[src/rtl/serial_subtractor.sv]
// Bit-serial subtractor: diff = a - b - borrow_in, one bit per clock, LSB first.
// Operands are captured on start; results are held until the next operation completes.
module serial_subtractor #(
  parameter int WIDTH = 8
) (
  input  logic             clk,
  input  logic             rst,
  input  logic             start,
  input  logic [WIDTH-1:0] a,
  input  logic [WIDTH-1:0] b,
  input  logic             borrow_in,
  output logic             busy,
  output logic             done,
  output logic [WIDTH-1:0] diff,
  output logic             borrow_out,
  output logic             zero
);

  localparam int CW = (WIDTH > 2) ? $clog2(WIDTH) : 1;

  typedef enum logic [1:0] {S_IDLE, S_SHIFT, S_DONE} state_t;

  state_t           state_q, state_d;
  logic [WIDTH-1:0] a_q, a_d, b_q, b_d, res_q, res_d;
  logic [CW-1:0]    cnt_q, cnt_d;
  logic             br_q, br_d;
  logic [WIDTH-1:0] diff_q, diff_d;
  logic             borrow_q, borrow_d, zero_q, zero_d;

  logic             d_bit, br_nx;
  logic [WIDTH-1:0] res_nx;

  // Single full-subtractor cell on the operand LSBs
  assign d_bit  = a_q[0] ^ b_q[0] ^ br_q;
  assign br_nx  = (~a_q[0] & b_q[0]) | (~(a_q[0] ^ b_q[0]) & br_q);
  assign res_nx = {d_bit, res_q[WIDTH-1:1]};

  always_comb begin
    state_d  = state_q;
    a_d      = a_q;
    b_d      = b_q;
    res_d    = res_q;
    cnt_d    = cnt_q;
    br_d     = br_q;
    diff_d   = diff_q;
    borrow_d = borrow_q;
    zero_d   = zero_q;
    case (state_q)
      S_IDLE, S_DONE: begin
        state_d = S_IDLE;
        if (start) begin
          a_d     = a;
          b_d     = b;
          br_d    = borrow_in;
          res_d   = '0;
          cnt_d   = '0;
          state_d = S_SHIFT;
        end
      end
      S_SHIFT: begin
        res_d = res_nx;
        a_d   = a_q >> 1;
        b_d   = b_q >> 1;
        br_d  = br_nx;
        cnt_d = cnt_q + CW'(1);
        if (cnt_q == CW'(WIDTH - 1)) begin
          // Result registers only move on the edge entering DONE
          cnt_d    = '0;
          diff_d   = res_nx;
          borrow_d = br_nx;
          zero_d   = (res_nx == '0);
          state_d  = S_DONE;
        end
      end
      default: state_d = S_IDLE;
    endcase
  end

  always_ff @(posedge clk) begin
    if (rst) begin
      state_q  <= S_IDLE;
      a_q      <= '0;
      b_q      <= '0;
      res_q    <= '0;
      cnt_q    <= '0;
      br_q     <= 1'b0;
      diff_q   <= '0;
      borrow_q <= 1'b0;
      zero_q   <= 1'b0;
    end else begin
      state_q  <= state_d;
      a_q      <= a_d;
      b_q      <= b_d;
      res_q    <= res_d;
      cnt_q    <= cnt_d;
      br_q     <= br_d;
      diff_q   <= diff_d;
      borrow_q <= borrow_d;
      zero_q   <= zero_d;
    end
  end

  assign busy       = (state_q == S_SHIFT);
  assign done       = (state_q == S_DONE);
  assign diff       = diff_q;
  assign borrow_out = borrow_q;
  assign zero       = zero_q;

endmodule
[config.mk]
export PLATFORM = asap7
export DESIGN_NAME = serial_subtractor
export DESIGN_NICKNAME = d
export VERILOG_FILES = /design/src/rtl/serial_subtractor.sv
export SDC_FILE = /design/constraint.sdc
export NUM_CORES = 1
export LEC_CHECK = 0
export BUFFER_PORTS_ARGS = -buffer_cell BUFx2_ASAP7_75t_R
export CAP_MARGIN = 25
export CORE_ASPECT_RATIO = 1.2
export CORE_MARGIN = 1
export CORE_UTILIZATION = 45
export CORNER = TC
export CTS_CLUSTER_DIAMETER = 10
export CTS_CLUSTER_SIZE = 10
export DETAILED_ROUTE_END_ITERATION = 10
export MAX_ROUTING_LAYER = M5
export PLACE_DENSITY = 0.67
export SLEW_MARGIN = 20
export SYNTH_ARGS = -nofsm -noshare
export SYNTH_HDL_FRONTEND = slang
export SYNTH_SLANG_ARGS = --single-unit
[constraint.sdc]
# times in ps, capacitances in fF
create_clock -name clk -period 590 [get_ports clk]
set_clock_uncertainty 10 [all_clocks]
set_input_delay 29.5 -clock clk [delete_from_list [all_inputs] [get_ports clk]]
set_output_delay 29.5 -clock clk [all_outputs]
set_load 2 [all_outputs]
# Word-level counts from Yosys, hierarchy flattened
# Index checks and enable logic that the tools add are counted.
# classes
addsub	1
eq_ne	5
n_mux	14
bitwise	7
n_reduce_logical	6
# op_table
operator	n
$pmux 8 s2	3
$mux 8	3
$logic_not 8->1	1
$mux 3	2
$pmux 3 s2	1
$pmux 2 s2	1
$reduce_and 2->1	2
$add 3x1->3 const B	1
$eq 3x3->1 const B	1
$and 1x1->1	2
$eq 2x1->1 const B	1
$eq 2x2->1 const B	1
$logic_not 2->1	1
$mux 1	2
$mux 2	1
$ne 2x1->1 const B	1
$ne 2x2->1 const B	1
$not 1->1	2
$pmux 1 s2	1
$reduce_bool 2->1	1
$reduce_or 2->1	1
$xor 1x1->1	2
$or 1x1->1	1
# word_totals
ff_bits	40
input_bits	20
output_inout_bits	12
wordCells	42

# Depth between registers and ports, before layout
# logic_depth
ltp_word	5
ltp_mapped	5
mapped_depth_nobuf	5

# Worst setup path before layout
# No wires, ideal clock.
# synth_path
kind	register -> register
start	register b_q[0]
end	register zero_q (netlist: zero)
setup_ps	20.4
arrival_time_ps	198.4
t_required_ps	559.6
path_slack_ps	361.2
path_stages_with_launch	6
n_path_buf	0
period_less_slack_ps	228.8
cell_sequence	DFFHQNx1 INVx1 FAx1 INVx1 AND5x1 AO221x1
# synth_between
elab_chain_len	3
# synth_lines
element	line	source
from (decl)	24	logic [WIDTH-1:0] a_q, a_d, b_q, b_d, res_q, res_d;
from (signal assigned)	83	b_q <= '0;
from (signal assigned)	93	b_q <= b_d;
$xor 1x1->1 (2 in series)	34	assign d_bit = a_q[0] ^ b_q[0] ^ br_q;
named net d_bit	30	logic d_bit, br_nx;
$logic_not 8->1	71	zero_d = (res_nx == '0);
to (signal assigned)	99	zero_q <= zero_d;
to (decl)	28	logic borrow_q, borrow_d, zero_q, zero_d;
# The timed path passes the listed nets, and every way through them passes these cells.
# A chain may end at the register's enable or synchronous reset.

# Worst setup path in the final report
# layout_path
start	register state_q[1]
end	output port done
# layout_between
elab_chain_len	1
# layout_lines
element	line	source
from (decl)	23	state_t state_q, state_d;
from (signal assigned)	91	state_q <= state_d;
$eq 2x2->1	104	assign done = (state_q == S_DONE);
to (decl)	13	output logic done,
# Every way passes these cells.

==> reports/qor.txt <==
Status: complete, no violations
Via count: 2074
TNS Setup: 0 ps
Crit start category: flop
Fmax: 2.66 GHz
Routed len/inst: 1.61 um
Vert. Die Dim: 10.7 um
Post-CTS resize count: 0
Area post-placement: 30.9 um2
Period minus WS final: 375 ps
Sequential power share: 59.9%
Clk pwr share: 24.2%
CP endpoint kind: output pin
Post-synth net total: 242
Int Power: 0.103 mW
Critical path class: flop to output pin
Worst path max stage delay: 93 ps
Power Density: 4360 mW/mm2
Final setup margin: 215 ps
Setup WS pre-CTS: 263 ps
Hold_buf cts: 3
Switching Fraction: 26.1%
Area leader, netlist: DFFHQNx1
Final setup viols: 0
Placed Cells: 295
Max clock buf depth: 2
Net switching power: 0.0363 mW
Final std cells w/o fill: 310
Setup Fix Bufs, Post-CTS: 0
Port Buffers: 31
Site row count: 32
Area Overhead vs Synth: 12.1%
Ordered list of cells on the worst path: BUFx3, INVx1, AND2x2, BUFx2
Number of CTS-inserted buffers: 5
H-Tree Level Count: 2
Leak: 28.3 nW
Worst relative slew slack: 32.6%
M2 Track Usage GR: 14.7%
Grt ovf: 0
Synth Cell Area: 28.5 um2
WP buf/inv: 3
Vias in the first global route: 1893
Crit-path leading delay family: buffers and inverters
Crit share post-route: 63.6%
Worst Path Arrival: 336 ps
M2 Wirelength: 201 um
I/O pins: 32
Syn Area/Cell: 0.129 um2
Least-Margin Pin Slew: 216 ps
DR WL M4: 48 um
Register area share after synthesis: 39.8%
Minimum hold slack: 4.68 ps
Nets: 268
Share of layout cells above drive strength 1: 44.7%
Root Buffer Master: BUFx2
M3 GRT Util: 12.2%
Share of the synthesized area in the top cell type: 39.8%
Hold/Removal Path Class: input pin to flop
Synthesized instance count: 221
Ant diodes: 0
Hold Fails Final Rpt: 0
Fin area: 32.0 um2
Flops & latches, synth: 39
Detailed Route Iter0 Violations: 94
First-pass GRT wire length: 833 um
HPWL after DPL: 311 um
TritonCTS clock tree: done
Initial Util: 45.7%
Antenna Nets Post-Route: 0
Yosys warns: 1
Synth cell types: 22
RSZ-0062 raised after global routing: false
Pin count of the biggest net entering global routing: 39
Clk sinks: 39
Slowest CP cell: INVx1
Routed WL: 498 um
FILL cells: 349
Maxcap violations: 0
Logic gate share of total power: 15.9%
Die ar.: 99.4 um2
Gr busiest metal: M2
First-pass iteration count of the detailed router: 4
Total track usage: 8.31%
Skew-Pair Late Insertion Delay: 51 ps
Routing usage on M4: 2.13%
DRC viols: 0
Die W: 9.27 um
Worst EP required: 551 ps
M3 Routed Length: 233 um
Vias per inst: 6.69
RD Place Congestion: 0.523
Max VDD drop: 0.872 mV
Core area: 62.5 um2
Critical path fanouts, max: 38
Slew Viols, Final: 0
Area contributors post-synth: DFFHQNx1 40%, OA211x2 11%, OA21x2 10%, AO32x1 6.5%, INVx1 6.3%
Clock slew at reported path FFs: 33 ps
cells in the mapped netlist, drive strengths merged:
library cell  number
INV               42
DFFHQN            39
OA21              28
OA211             27
BUF               23
AO32              16
AND4              13
AND3              11
AOI211             9
AND2               3
NOR2               2
OR3                2
AND5               1
AO221              1
FA                 1
NAND2              1
NOR3               1
OA31               1
cell type report:
type | count | area (um2) | area share [%]
Multi-Input combinational cell | 117 | 13.4 | 41.8
Sequential cell | 39 | 11.4 | 35.6
Timing Repair Buffer | 42 | 3.09 | 9.66
Inverter | 42 | 1.87 | 5.83
Tap cell | 64 | 1.87 | 5.83
Clock buffer | 6 | 0.437 | 1.37
path summary, 6_finish.rpt:
kind,startpoint,to,slack [ps],cells past startpoint
worst max register to register,state_q[1]$_SDFFE_PP0P_,diff[4]$_SDFFE_PP0P_,250,4
worst max-delay path,state_q[1]$_SDFFE_PP0P_,done,215,4
worst min register to register,diff[6]$_SDFFE_PP0P_,diff[6]$_SDFFE_PP0P_,48,1
worst min-delay path,b[2],b_q[2]$_SDFFE_PP0P_,5,3
through the flow:
| stage | util (%) | power [mW] |
|---|---|---|
| final | 51.2 | 0.139 |
| after global routing | 51.2 | 0.143 |
| after CTS | 50.5 | 0.140 |
| after detailed placement | 49.4 | 0.108 |
| after global placement | 49.4 | 0.108 |
| after floorplan | - | 0.106 |
sequential cells by signal (all words and copies together) (netlist names):
signal / count
state_q: 2
res_q: 7
cnt_q: 3
br_q: 1
borrow_out: 1
a_q: 8
zero: 1
diff: 8
b_q: 8
cell families (layout without fill, tap and decap cells):
logic type / after synthesis / after routing / synth area share [%]
adders and majority gates: 1 / 1 / 0.715
and+or+nand+nor: 34 / 34 / 11.7
DFF: 39 / 39 / 39.8
AOI/OAI and AO/OA: 82 / 82 / 34.4
buffers and inverters: 65 / 90 / 13.4
cell usage in the layout (no fill, tap or decap), types with 3 or more instances in the layout:
| cell type | Yosys | routed |
|---|---|---|
| AND2x2 | 3 | 3 |
| AOI211x1 | 9 | 9 |
| AO32x1 | 16 | 16 |
| DFFHQNx1 | 39 | 39 |
| AND3x1 | 11 | 11 |
| INVx1 | 41 | 41 |
| AND4x1 | 12 | 12 |
| BUFx2 | 16 | 46 |
| OA211x2 | 27 | 27 |
| OA21x2 | 28 | 28 |
layer usage:
layer	share of wire, %	up-vias
M7	0	-
M6	0	0
M5	2.8	0
M4	9.6	16
M3	47	139
M2	40	1078
M1	-	841
power by group through the flow:
stage                     Clock, mW  Sequential [mW]  Combinational [mW]
after floorplan                   0           0.0863              0.0194
after global placement            0           0.0869              0.0210
after detailed placement          0           0.0869              0.0210
after CTS                    0.0347           0.0835              0.0214
after global routing         0.0366           0.0836              0.0232
final                        0.0337           0.0835              0.0222
worst min-delay path, cell delays in order:
cell    delay (ps)
BUFx2           15
AO32x1          18
OA21x2          23
Power figures use the tool's default switching activity.
